`src/rtl/mult_ctrl_pkg.sv`:
```
// ============================================================================
// Module      : mult_ctrl_pkg
// Description : State encoding and strobe-vector layout shared by the
//               shift-add multiplier sequencing controller.
// Revision    : 1.0 - initial release
// ============================================================================
`default_nettype none

package mult_ctrl_pkg;

  typedef enum logic [2:0] {
    IDLE = 3'd0,
    CLR  = 3'd1,
    LOAD = 3'd2,
    ADD  = 3'd3,
    SHP  = 3'd4,
    SHB  = 3'd5,
    DONE = 3'd6
  } state_t;

  // Strobe vector layout: {clr, shftb, shftp, loadab, loadp}
  localparam int STB_LOADP  = 0;
  localparam int STB_LOADAB = 1;
  localparam int STB_SHFTP  = 2;
  localparam int STB_SHFTB  = 3;
  localparam int STB_CLR    = 4;
  localparam int STB_W      = 5;

  // ADD reports an unconditional loadp here; the b_lsb gating happens at the port.
  function automatic logic [STB_W-1:0] state_strobes(input state_t s);
    logic [STB_W-1:0] v;
    v = '0;
    case (s)
      CLR:     v[STB_CLR]    = 1'b1;
      LOAD:    v[STB_LOADAB] = 1'b1;
      ADD:     v[STB_LOADP]  = 1'b1;
      SHP:     v[STB_SHFTP]  = 1'b1;
      SHB:     v[STB_SHFTB]  = 1'b1;
      default: v = '0;
    endcase
    return v;
  endfunction

endpackage

`default_nettype wire

```
`src/rtl/mult_seq_ctrl.sv`:
```
// ============================================================================
// Module      : mult_seq_ctrl
// Description : Start/busy/done sequencer issuing clear, load, accumulate and
//               shift strobes to a shift-add multiplier datapath.
// Revision    : 1.0 - initial release
// ============================================================================
`default_nettype none

module mult_seq_ctrl
  import mult_ctrl_pkg::*;
#(
  parameter int N         = 4,
  parameter bit SKIP_ZERO = 1'b1
) (
  input  logic clk,
  input  logic rst,
  input  logic start,
  input  logic b_lsb,
  output logic clr,
  output logic loadab,
  output logic loadp,
  output logic shftp,
  output logic shftb,
  output logic busy,
  output logic done
);

  localparam int CW = $clog2(N);

  state_t           r_state;
  state_t           w_next;
  logic [CW-1:0]    r_cnt;
  logic [STB_W-1:0] r_strb;
  logic             r_busy;
  logic             r_done;
  logic             w_last;

  assign w_last = (r_cnt == CW'(N - 1));

  always_comb begin
    w_next = IDLE;
    case (r_state)
      IDLE:    w_next = start ? CLR : IDLE;
      CLR:     w_next = LOAD;
      LOAD:    w_next = ADD;
      ADD:     w_next = SHP;
      SHP:     w_next = w_last ? DONE : SHB;
      SHB:     w_next = ADD;
      DONE:    w_next = IDLE;
      default: w_next = IDLE;
    endcase
  end

  // Outputs are registered from the next state so they line up with r_state.
  always_ff @(posedge clk) begin
    if (rst) begin
      r_state <= IDLE;
      r_cnt   <= '0;
      r_strb  <= '0;
      r_busy  <= 1'b0;
      r_done  <= 1'b0;
    end else begin
      r_state <= w_next;
      if (r_state == LOAD) begin
        r_cnt <= '0;
      end else if (r_state == SHB) begin
        r_cnt <= r_cnt + CW'(1);
      end
      r_strb <= state_strobes(w_next);
      r_busy <= (w_next != IDLE);
      r_done <= (w_next == DONE);
    end
  end

  assign clr    = r_strb[STB_CLR];
  assign loadab = r_strb[STB_LOADAB];
  assign loadp  = r_strb[STB_LOADP] & (b_lsb | ~SKIP_ZERO);
  assign shftp  = r_strb[STB_SHFTP];
  assign shftb  = r_strb[STB_SHFTB];
  assign busy   = r_busy;
  assign done   = r_done;

endmodule

`default_nettype wire

```
`config.mk`:
```
export PLATFORM = asap7
export DESIGN_NAME = mult_seq_ctrl
export DESIGN_NICKNAME = d
export VERILOG_FILES = /design/src/rtl/mult_ctrl_pkg.sv /design/src/rtl/mult_seq_ctrl.sv
export SDC_FILE = /design/constraint.sdc
export NUM_CORES = 1
export LEC_CHECK = 0
export ABC_CLOCK_PERIOD_IN_PS = 565
export BUFFER_PORTS_ARGS = -buffer_cell BUFx2_ASAP7_75t_R
export CAP_MARGIN = 20
export CORE_MARGIN = 1.2
export CORE_UTILIZATION = 44
export CORNER = TC
export DETAILED_ROUTE_END_ITERATION = 10
export GPL_ROUTABILITY_DRIVEN = 1
export PLACE_DENSITY = 0.67
export REMOVE_ABC_BUFFERS = 1
export SETUP_SLACK_MARGIN = 15.0
export SLEW_MARGIN = 0
export SYNTH_ARGS = -nofsm -noshare
export SYNTH_HDL_FRONTEND = slang
export SYNTH_SLANG_ARGS = --single-unit
```
`constraint.sdc`:
```
# times in ps, capacitances in fF
create_clock -name clk -period 565 [get_ports clk]
set_input_delay 0 -clock clk [delete_from_list [all_inputs] [get_ports clk]]
set_output_delay 0 -clock clk [all_outputs]
set_load 10 [all_outputs]
```
Yosys cells after proc, flatten, opt, wreduce, memory -nomap -nowiden --
Index checks and enable logic that the tools add are counted.
Word-level totals: word-level logic and storage cells 31, output and inout port bits 7, flip-flop bits (word level) 12, input bits 4
Cells by class: $add $sub $neg 1, eq/ne operators 12, reduce and logical (&&, ||, !) cells 4, multiplexer cells 8, bitwise operators 1
Operators with widths (count):
- == test 3 bit, second input constant | 5
- one-hot mux 3 bit (5 select lines) | 1
- == test 3 x 2 -> 1 bit, second input constant | 4
- == test 3 x 1 -> 1 bit, second input constant | 2
- two-way mux 1 bit | 6
- OR reduction 2 bit | 2
- logical NOT 3 bit | 1
- nonzero test 3 bit | 1
- adder 2 x 1 -> 2 bit, second input constant | 1
- == test 2 bit, second input constant | 1
- two-way mux 2 bit | 1
- AND 1 bit | 1

Logic depth before layout (Yosys ltp) --
Gate-level depths: netlist (run 1).
word-level depth 5, mapped depth 4

Worst setup path after synthesis (run 1) --
Ideal clock, no wire load.
kind register to register, from register r_state[2], to register r_cnt[1], data arrival time 165.7 ps, path slack 378.8 ps, period minus slack after synthesis 186.2 ps, stages on the path, launching flop included 5, buffers on the path 0, required time 544.5 ps, cells stage by stage DFFHQNx1 > INVx4 > NAND2x2 > OR4x1 > AND4x2
Between the ends: word-level cells in the longest chain between the ends 2
Ends and longest elaborated chain:
- start, declared | line mult_seq_ctrl.sv:30 | state_t r_state;
- start signal, assigned | line mult_seq_ctrl.sv:63 | r_state <= w_next;
- == test 3 x 2 -> 1 bit | line mult_seq_ctrl.sv:64 | if (r_state == LOAD) begin
- OR reduction 2 bit (no line)
- end signal, assigned | line mult_seq_ctrl.sv:67 | r_cnt <= r_cnt + CW'(1);
- end, declared | line mult_seq_ctrl.sv:32 | logic [CW-1:0] r_cnt;
Parallel ways exist; a longest one is shown, timed or not. A chain may end at the register's enable or synchronous reset.

Final worst setup path (run 1) --
from register r_state[0], to register r_strb[0]
Between the ends: word-level cells in the longest chain between the ends 5
Ends and longest elaborated chain:
- == test 3 x 2 -> 1 bit / == test 3 bit (equally long branches) | line mult_seq_ctrl.sv:42 | case (r_state)
- OR reduction 2 bit (no line)
- one-hot mux 3 bit (5 select lines) * | line mult_seq_ctrl.sv:42
- == test 3 x 2 -> 1 bit * | line mult_ctrl_pkg.sv:33 | case (s)
- two-way mux 1 bit * | line mult_ctrl_pkg.sv:33
- end signal, assigned | line mult_seq_ctrl.sv:69 | r_strb <= state_strobes(w_next);
- end, declared | line mult_seq_ctrl.sv:33 | logic [STB_W-1:0] r_strb;
Mark *: on every way between the ends. The rest lies on a longest branch, timed or not.

==> metrics.cfg, run 1 <==
[critical_path]
worst-path-buf-inv=1
r2r-end=r_strb[0]
rrSetupSlack_ps=342
critPathCaptureType=flip-flop
cp_slowest_stage_delay_ps=97
crit_fanout=13
critPathKind=flip-flop to flip-flop
worstRegToRegCells=4
cp_top_family=flip-flops
critical_path_arrival_ps=253
required_ps=595
cp_slowest_cell=DFFHQNx1
crit_path_start_kind=flip-flop
rr_startpoint=r_state[0]
cp_cell_sequence=INVx1, OR3x1, OA21x2, NOR2x1

[die]
start_util_pct=48.97
die_h_um=6.555
coreArea_um2=15.51
fp-row-count=14
ios=11
design.die.area_um2=42.97
die_x_um=6.555

[timing]
worst_slew_pin_slew_ps=103.8
slew_headroom_pct=67.56
skew_ps=2.463
final-setup-viol-count=0
min_period_ps=223.3
finalCritPeriodShare_pct=39.53
finalHoldViolations=0
tns_ps=0
rsz0062_at_grt=no
clock.fmax_mhz=4477
slew_violations=0
fin_hold_ws_ps=14.31

[clocking]
cts.sinks=12
cts_tree=built
clkTransAtPathRegs_ps=23
htree_levels=1
clockBufferDepth=2
insertion_delay_ps=41
cts_made_buffers=3
cts-root-buf=BUFx2
cts_setup_buffers=0

[yosys]
ys_ff_latch=12
ys.flop_type=DFFHQNx1
synth_seq_area_share_pct=46.07
ys_warn_count=1
yosysMostFrequentCell=DFFHQNx1
synth_xor_area_share_pct=0
synth_top_area_share_pct=46.07
synthAdderAreaFrac_pct=0
synth_top_area_cell=DFFHQNx1
synthTopCellsByArea=DFFHQNx1, INVx1, AND2x2, OAI21x1, OR3x1
avgSynthCellArea_um2=0.1266
synth_compound_area_share_pct=15.36
synth_comb_area_leader=simple AND/OR/NAND/NOR gates
synth_simple_gate_area_share_pct=28.21
netlist_area_um2=7.596
synth_cell_types=21
synthCells=60
ys_top_cells_by_count=DFFHQNx1, INVx1, AND2x2, OR3x1
async_flop_share_pct=0

[worst_hold_path]
worstHoldPathCells=5
hold_path.class=input port to flip-flop
min_from=rst
whs_endpoint=r_strb[3]

[global_route]
grt_max_degree=14
grtUsagem3_pct=6.642
grt_first_pass_wirelength_um=191
busiest_layer=M2
grt_usage_pct=3.659
grt_pass1_vias=476
gr-usage-m2_pct=7.401
grtUsagem4_pct=1.484
grt_overflow=0

[run_status]
status=complete, no violations

[placement]
place_congestion=0.4654
placed_area_um2=8.981
dpl.hpwl_um=78.50
port_buffers=10

[finish]
final_util_pct=62.41
area_growth_pct=27.45
stdcell_area_um2=9.681
final_nets=82
diodes=0
drive_gt1_share_pct=41.56

[route]
routed_via_density=5.171
ant_nets=0
wirelength_um=109
firstDrtPassIters=2
vias=543
drt_iter0_drc=7
avgRoutedWirePerCell_um=1.038
drc=0

[pwr]
leakage_nw=8.318
vdd_drop_max_uv=1589
total_power_w=0.00005527
powerDensity_nw_per_um2=5709

[job]
drv_cap=0

report_power, final:
group	switching [W]	internal, W
clock network	0.00000833	0.00000866
registers	0.00000177	0.0000268
logic	0.00000559	0.00000411
stage by stage:
stage               worst slack [ps]  cells
finish                         341.7    105
global route                   333.9    105
global placement               346.1     96
CTS                            344.3    104
detailed placement             342.3     96
floorplan                      355.2     58
worst reg2reg max path, stage delays in order, from the launching register on:
cell and delay [ps]:
DFFHQNx1 97, INVx1 41, OR3x1 42, OA21x2 22, NOR2x1 10
layer usage:
metal  up-vias  routed length [um]
M4           9                   7
M3          20                  53
M2         282                  42
M6           0                   0
M5           0                   6
M7           -                   0
M1         232                   -
layout by cell type, fill, tap and decap left out, types with 2 or more instances in the layout:
cell       n
AND2x2     5
BUFx2     18
OR3x1      4
AOI21x1    2
AND4x1     2
OA21x2     2
NOR2x1     2
INVx1     11
AND4x2     2
OR4x1      3
OAI21x1    3
AO21x1     3
DFFHQNx1  12
repair_timing:
action	CTS	global route
hold endpoints to repair	5	1
hold buffers	4	1
setup endpoints to repair	0	0
resized for setup	0	0
registers in the layout, summed over array words and instances (netlist names):
signal   count
r_strb       5
r_state      3
r_cnt        2
busy         1
done         1
worst max-delay path by stage:
stage / slack [ps] / end / cells after the start / from
2_1_floorplan: 355 / r_strb[0] / 4 / r_state[0]
3_3_place_gp: 346 / r_strb[0] / 4 / r_state[0]
3_5_place_dp: 342 / r_strb[0] / 4 / r_state[0]
4_1_cts: 344 / r_strb[0] / 4 / r_state[0]
5_1_grt: 334 / r_strb[0] / 4 / r_state[0]
6_report: 342 / r_strb[0] / 4 / r_state[0]
cells by family after synthesis:
| logic type | after synthesis |
|---|---|
| flip-flops | 12 |
| AND/OR/NAND/NOR | 22 |
| buffers and inverters | 15 |
| AO/OA/AOI/OAI | 11 |
layout make-up:
| class | count | area (um2) |
|---|---|---|
| fill | 82 | 5.832 |
| tap | 28 | 0.8165 |
| timing repair buffer | 15 | 1.094 |
| clock buffer | 4 | 0.3353 |
| sequential | 12 | 3.499 |
| inverter | 13 | 0.6269 |
| multi-input combinational | 33 | 3.310 |
(Power assumes the default switching activity.)
==> run 2, diff against run 1 <==
--- a/config.mk
+++ b/config.mk
@@ -5,7 +5,7 @@
 export SDC_FILE = /design/constraint.sdc
 export NUM_CORES = 1
 export LEC_CHECK = 0
-export ABC_CLOCK_PERIOD_IN_PS = 565
+export ABC_CLOCK_PERIOD_IN_PS = 189
 export BUFFER_PORTS_ARGS = -buffer_cell BUFx2_ASAP7_75t_R
 export CAP_MARGIN = 20
 export CORE_MARGIN = 1.2
@@ -13,7 +13,7 @@
 export CORNER = TC
 export DETAILED_ROUTE_END_ITERATION = 10
 export GPL_ROUTABILITY_DRIVEN = 1
-export PLACE_DENSITY = 0.67
+export PLACE_DENSITY = 0.69
 export REMOVE_ABC_BUFFERS = 1
 export SETUP_SLACK_MARGIN = 15.0
 export SLEW_MARGIN = 0
==> constraint.sdc (replaced) <==
# times in ps, capacitances in fF
create_clock -name clk -period 189 [get_ports clk]
set_input_delay 0 -clock clk [delete_from_list [all_inputs] [get_ports clk]]
set_output_delay 0 -clock clk [all_outputs]
set_load 10 [all_outputs]
==> metrics.cfg, run 2 (synthesis gave the netlist of run 1 again) <==
[critical_path]
cp_slowest_stage_delay_ps=71  ; -26 ps
cp_slowest_cell=DFFHQNx1
worst-path-buf-inv=1  ; unchanged
cp.depth=4  ; unchanged
critical_path_arrival_ps=207  ; -46 ps
crit_path_start_kind=flip-flop
critPathCaptureType=flip-flop
crit_fanout=7  ; -6
required_ps=219  ; -375 ps
rrSetupSlack_ps=12  ; -329 ps
cp_cell_sequence=INVx4, NAND2x2, OR3x1, AND4x2
cp_top_family=simple AND/OR/NAND/NOR gates
worstRegToRegCells=4  ; unchanged
critPathKind=flip-flop to flip-flop

[route]
firstDrtPassIters=2  ; unchanged
drc=0  ; unchanged
wl_m2_um=51  ; +21%
wl_m3_um=56  ; +5.7%
ant_nets=0  ; unchanged
top_layer_used=M5
wirelength_um=120  ; +10%
avgRoutedWirePerCell_um=1.071  ; +3.2%
dr_wl_m4_um=5  ; -29%
vias=591  ; +8.8%
routed_via_density=5.277  ; +2.0%
drt_iter0_drc=7  ; unchanged

[placement]
port_buffers=10  ; unchanged
place_congestion=0.4570  ; -1.8%
post-place-ws_ps=3.311  ; -339.0 ps
dpl.hpwl_um=85.50  ; +8.9%

[clocking]
cts.sinks=12  ; unchanged
htree_levels=1  ; unchanged
clockBufferDepth=2  ; unchanged
cts_made_buffers=3  ; unchanged
clkTransAtPathRegs_ps=24  ; about the same
cts_tree=built
cts-root-buf=BUFx2
insertion_delay_ps=42  ; about the same

[die]
fp-row-count=14  ; unchanged
ios=11  ; unchanged
start_util_pct=48.97  ; unchanged
die_h_um=6.555  ; unchanged
coreArea_um2=15.51  ; unchanged
design.die.area_um2=42.97  ; unchanged
die_x_um=6.555  ; unchanged

[pwr]
switchingPower_w=0.00004952  ; +220%
powerDensity_nw_per_um2=16440  ; +190%
pwr-share-seq_pct=48.3  ; -3.4 points
p_int_w=0.0001219  ; +210%
pwr-share-clk_pct=30.4  ; -0.3 points
vdd_drop_max_uv=3621  ; +130%
comb_power_share_pct=21.3  ; +3.7 points
total_power_w=0.0001714  ; +210%
leakage_nw=9.878  ; +19%
netSwitchingFraction_pct=28.89  ; +0.50 points

[finish]
top_register=r_strb
drive_gt1_share_pct=47.62  ; +6.1 points
multi_input_area_um2=3.426  ; +3.5%
seq_area_um2=3.514  ; +0.42%
area_growth_pct=37.24
final_nets=89  ; +8.5%
mostFrequentLayoutCell=BUFx2
top_regs=r_strb (5), r_state (3), r_cnt (2)
fillers=97  ; +18%
mostFrequentLayoutCells=BUFx2, INVx1, DFFHQNx1, BUFx3, OR3x1
largest_reg_flops=5  ; unchanged
diodes=0  ; unchanged

[timing]
finalHoldViolations=0  ; unchanged
slew_headroom_pct=82.57  ; +15 points
worst_slew_pin_slew_ps=55.79  ; -48.01 ps
skew_ps=2.642  ; +0.1799 ps
final-setup-viol-count=0  ; unchanged
rsz0062_at_grt=yes
clock.fmax_mhz=5663  ; +26%
slew_violations=0  ; unchanged
min_period_ps=176.6  ; -46.77 ps
fin_hold_ws_ps=13.34  ; -0.9662 ps
finalCritPeriodShare_pct=93.42  ; +54 points
finalWorstSetupSlack_ps=12.43  ; -329.2 ps

[worst_hold_path]
worstHoldPathCells=5  ; unchanged
hold_path.class=input port to flip-flop

[global_route]
grt_overflow=0  ; unchanged
grt_pass1_vias=526  ; +11%
grt_first_pass_wirelength_um=208  ; +8.9%
grt_max_degree=13  ; -1
grt_usage_pct=3.986  ; +0.33 points

[run_status]
status=complete, no violations

[job]
drv_cap=0  ; unchanged

==> run 2: per-layer routing <==
| layer | global-route usage (%) | vias to the layer above |
|---|---|---|
| M1 | - | 246 |
| M2 | 7.746 | 318 |
| M3 | 7.170 | 18 |
| M4 | 1.780 | 9 |
| M5 | 3.046 | 0 |
| M6 | 0 | 0 |
| M7 | 0 | - |
==> run 2: tightest hold or removal path: cells and delay by family <==
family | cells | cell delay [ps]
buffers and inverters | 4 | 54
and+or+nand+nor | 1 | 17
==> run 2: timing repair <==
item                                    4_1_cts  5_1_grt
pin swaps                                     2        3
setup buffers                                 2        1
endpoints found under the setup margin        4        9
hold buffers                                  5        0
hold endpoints to repair                      5        0
resized for setup                             1        2
==> run 2: layout make-up <==
type,instances,share of cell area (%)
Timing Repair Buffer,22,16.36
Sequential cell,12,33.71
Multi-Input combinational cell,33,32.87
Tap cell,28,7.832
Inverter,13,6.014
Clock buffer,4,3.217
==> run 2: stage by stage <==
stage	TNS, ps	instance area [um2]	util, %	instances
floorplan	-46.09	7.436	-	58
global placement	0	9.331	60.15	100
detailed placement	0	9.331	60.15	100
CTS	0	10.26	66.17	111
global route	0	10.42	67.20	112
finish	0	10.42	67.20	112
==> run 2: final timing paths <==
kind | from | to
worst max-delay path | r_state[2] | r_cnt[0]
worst min-delay path | rst | r_strb[3]
worst max register to register | r_state[2] | r_cnt[0]
worst min register to register | r_state[0] | r_strb[1]
==> run 2: power by group through the flow <==
stage / clock [W] / combinational, W / sequential [W]
6_report: 0.0000521 / 0.0000365 / 0.0000828
5_1_grt: 0.0000551 / 0.0000381 / 0.0000831
3_5_place_dp: 0 / 0.0000322 / 0.0000858
2_1_floorplan: 0 / 0.0000224 / 0.0000880
3_3_place_gp: 0 / 0.0000323 / 0.0000857
4_1_cts: 0.0000521 / 0.0000358 / 0.0000827
==> run 3, diff against run 2 <==
--- a/config.mk
+++ b/config.mk
@@ -8,12 +8,14 @@
 export ABC_CLOCK_PERIOD_IN_PS = 189
 export BUFFER_PORTS_ARGS = -buffer_cell BUFx2_ASAP7_75t_R
 export CAP_MARGIN = 20
+export CELL_PAD_IN_SITES_DETAIL_PLACEMENT = 1
+export CELL_PAD_IN_SITES_GLOBAL_PLACEMENT = 1
 export CORE_MARGIN = 1.2
-export CORE_UTILIZATION = 44
+export CORE_UTILIZATION = 37
 export CORNER = TC
 export DETAILED_ROUTE_END_ITERATION = 10
 export GPL_ROUTABILITY_DRIVEN = 1
-export PLACE_DENSITY = 0.69
+export PLACE_DENSITY_LB_ADDON = 0.1
 export REMOVE_ABC_BUFFERS = 1
 export SETUP_SLACK_MARGIN = 15.0
 export SLEW_MARGIN = 0
==> metrics.cfg, run 3 (synthesis gave the netlist of run 1 again) <==
[clocking]
clkTransAtPathRegs_ps=24  ; about the same
cts.sinks=12  ; unchanged
cts-root-buf=BUFx2
insertion_delay_ps=42  ; about the same
htree_levels=1  ; unchanged
cts_made_buffers=3  ; unchanged
cts_tree=built
clockBufferDepth=2  ; unchanged

[timing]
slew_violations=0  ; unchanged
rsz0062_at_grt=yes
slew_headroom_pct=82.42  ; -0.14 points
clock.fmax_mhz=5567  ; -1.7%
final-setup-viol-count=0  ; unchanged
skew_ps=3.250  ; +0.6073 ps
worst_slew_pin_slew_ps=56.25  ; +0.4632 ps
tns_ps=0  ; unchanged
finalHoldViolations=0  ; unchanged
min_period_ps=179.6  ; +3.043 ps
finalCritPeriodShare_pct=95.03  ; +1.6 points

[finish]
largest_reg_flops=5  ; unchanged
drive_gt1_share_pct=46.99  ; -0.63 points
diodes=0  ; unchanged
mostFrequentLayoutCells=BUFx2, INVx1, DFFHQNx1, BUFx3
area_growth_pct=37.81
mostFrequentLayoutCell=BUFx2
final_util_pct=54.07  ; -13 points
top_register=r_strb
top_regs=r_strb (5), r_state (3), r_cnt (2)
final_nets=88  ; -1.1%

[die]
design.die.area_um2=48.04  ; +12%
fp-row-count=16  ; +2
ios=11  ; unchanged
die_x_um=6.931  ; +5.7%
start_util_pct=39.23  ; -9.7 points
die_h_um=6.931  ; +5.7%
coreArea_um2=19.36  ; +25%

[route]
drc=0  ; unchanged
avgRoutedWirePerCell_um=1.226  ; +14%
firstDrtPassIters=2  ; unchanged
drt_iter0_drc=5  ; -2
vias=577  ; -2.4%
wirelength_um=141  ; +18%
routed_via_density=5.017  ; -4.9%
ant_nets=0  ; unchanged

[pwr]
netSwitchingFraction_pct=28.85  ; -0.042 points
vdd_drop_max_uv=4464  ; +23%
p_int_w=0.0001212  ; -0.59%
powerDensity_nw_per_um2=16270  ; -1.1%
leakage_nw=9.920  ; +0.43%
pwr-share-clk_pct=30.5  ; about the same
comb_power_share_pct=21.0  ; -0.3 points
switchingPower_w=0.00004913  ; -0.79%
pwr-share-seq_pct=48.6  ; +0.3 points

[critical_path]
cp_slowest_stage_delay_ps=78  ; +7 ps
cp_slowest_cell=DFFHQNx2
crit_start=r_state[1]
critical_path_arrival_ps=209  ; +2 ps
worstRegToRegCells=3  ; -1
setup.worst_path.end=r_cnt[1]
required_ps=218  ; about the same
r2r-end=r_cnt[1]
critPathKind=flip-flop to flip-flop
rrSetupSlack_ps=9  ; -3 ps
critPathCaptureType=flip-flop
crit_fanout=7  ; unchanged
cp_cell_sequence=NAND2x2, OR4x1, AND4x2
crit_path_start_kind=flip-flop
rr_startpoint=r_state[1]

[global_route]
grt_max_degree=13  ; unchanged
grt_pass1_vias=573  ; +8.9%
grt_overflow=0  ; unchanged
grt_usage_pct=3.760  ; -0.23 points
grt_first_pass_wirelength_um=227  ; +9.1%

[worst_hold_path]
hold_path.class=input port to flip-flop
min_from=start

[placement]
place_congestion=0.4656  ; +1.9%
port_buffers=10  ; unchanged
dpl.hpwl_um=102  ; +19%

[job]
drv_cap=0  ; unchanged

[run_status]
status=complete, no violations

-- run 3: changes by cell type in the layout (fill, tap and decap cells not counted), sizes merged --
cell  previous run  this run
BUF             26        25
-- run 3: per-layer routing --
layer	GRT usage, %	wire length, um
M3	7.060	68
M4	1.285	7
M6	0	0
M7	0	0
M5	3.078	9
M2	7.110	55
-- run 3: worst min-delay path by stage --
stage	to	slack (ps)	depth (start not counted)
2_1_floorplan	r_state[1]	-5	1
3_3_place_gp	r_state[1]	20	2
3_5_place_dp	r_state[1]	20	2
4_1_cts	r_strb[4]	0.05	3
5_1_grt	r_strb[4]	1	3
6_report	r_strb[4]	1	3
-- run 3: repair_timing --
action	CTS	global route
pin swaps	1	2
hold endpoints to repair	5	0
setup buffers	0	3
resized for setup	1	1
hold buffers	4	0
endpoints found under the setup margin	3	5
-- run 3: metrics by stage --
stage	setup slack (ps)	power [W]	cells	area, um2	hold slack [ps]
3_5_place_dp	0.6332	0.0001186	104	9.506	20.33
5_1_grt	5.809	0.0001760	115	10.47	1.017
2_1_floorplan	-20.84	0.0001103	58	7.436	-5.291
3_3_place_gp	1.904	0.0001185	104	9.506	20.40
6_report	9.384	0.0001703	115	10.47	1.231
4_1_cts	9.007	0.0001705	112	10.15	0.04638
-- run 3: area by class of cell --
cell class	instances	area (um2)
Sequential cell	12	3.514
Fill cell	153	8.894
Timing Repair Buffer	21	1.691
Multi-Input combinational cell	33	3.368
Inverter	13	0.6269
Clock buffer	4	0.3353
Tap cell	32	0.9331
-- run 3: worst max-delay path, delay by kind of cell, from the launching register on --
| family | cells | cell delay, ps |
|---|---|---|
| flip-flops | 1 | 78 |
| AND/OR/NAND/NOR | 3 | 89 |
-- run 3: power groups by stage --
stage | Combinational, W | Sequential, W | Clock (W)
after floorplan | 0.0000224 | 0.0000880 | 0
after global placement | 0.0000329 | 0.0000856 | 0
after detailed placement | 0.0000330 | 0.0000857 | 0
after CTS | 0.0000344 | 0.0000827 | 0.0000533
after global routing | 0.0000375 | 0.0000828 | 0.0000557
final | 0.0000357 | 0.0000827 | 0.0000519
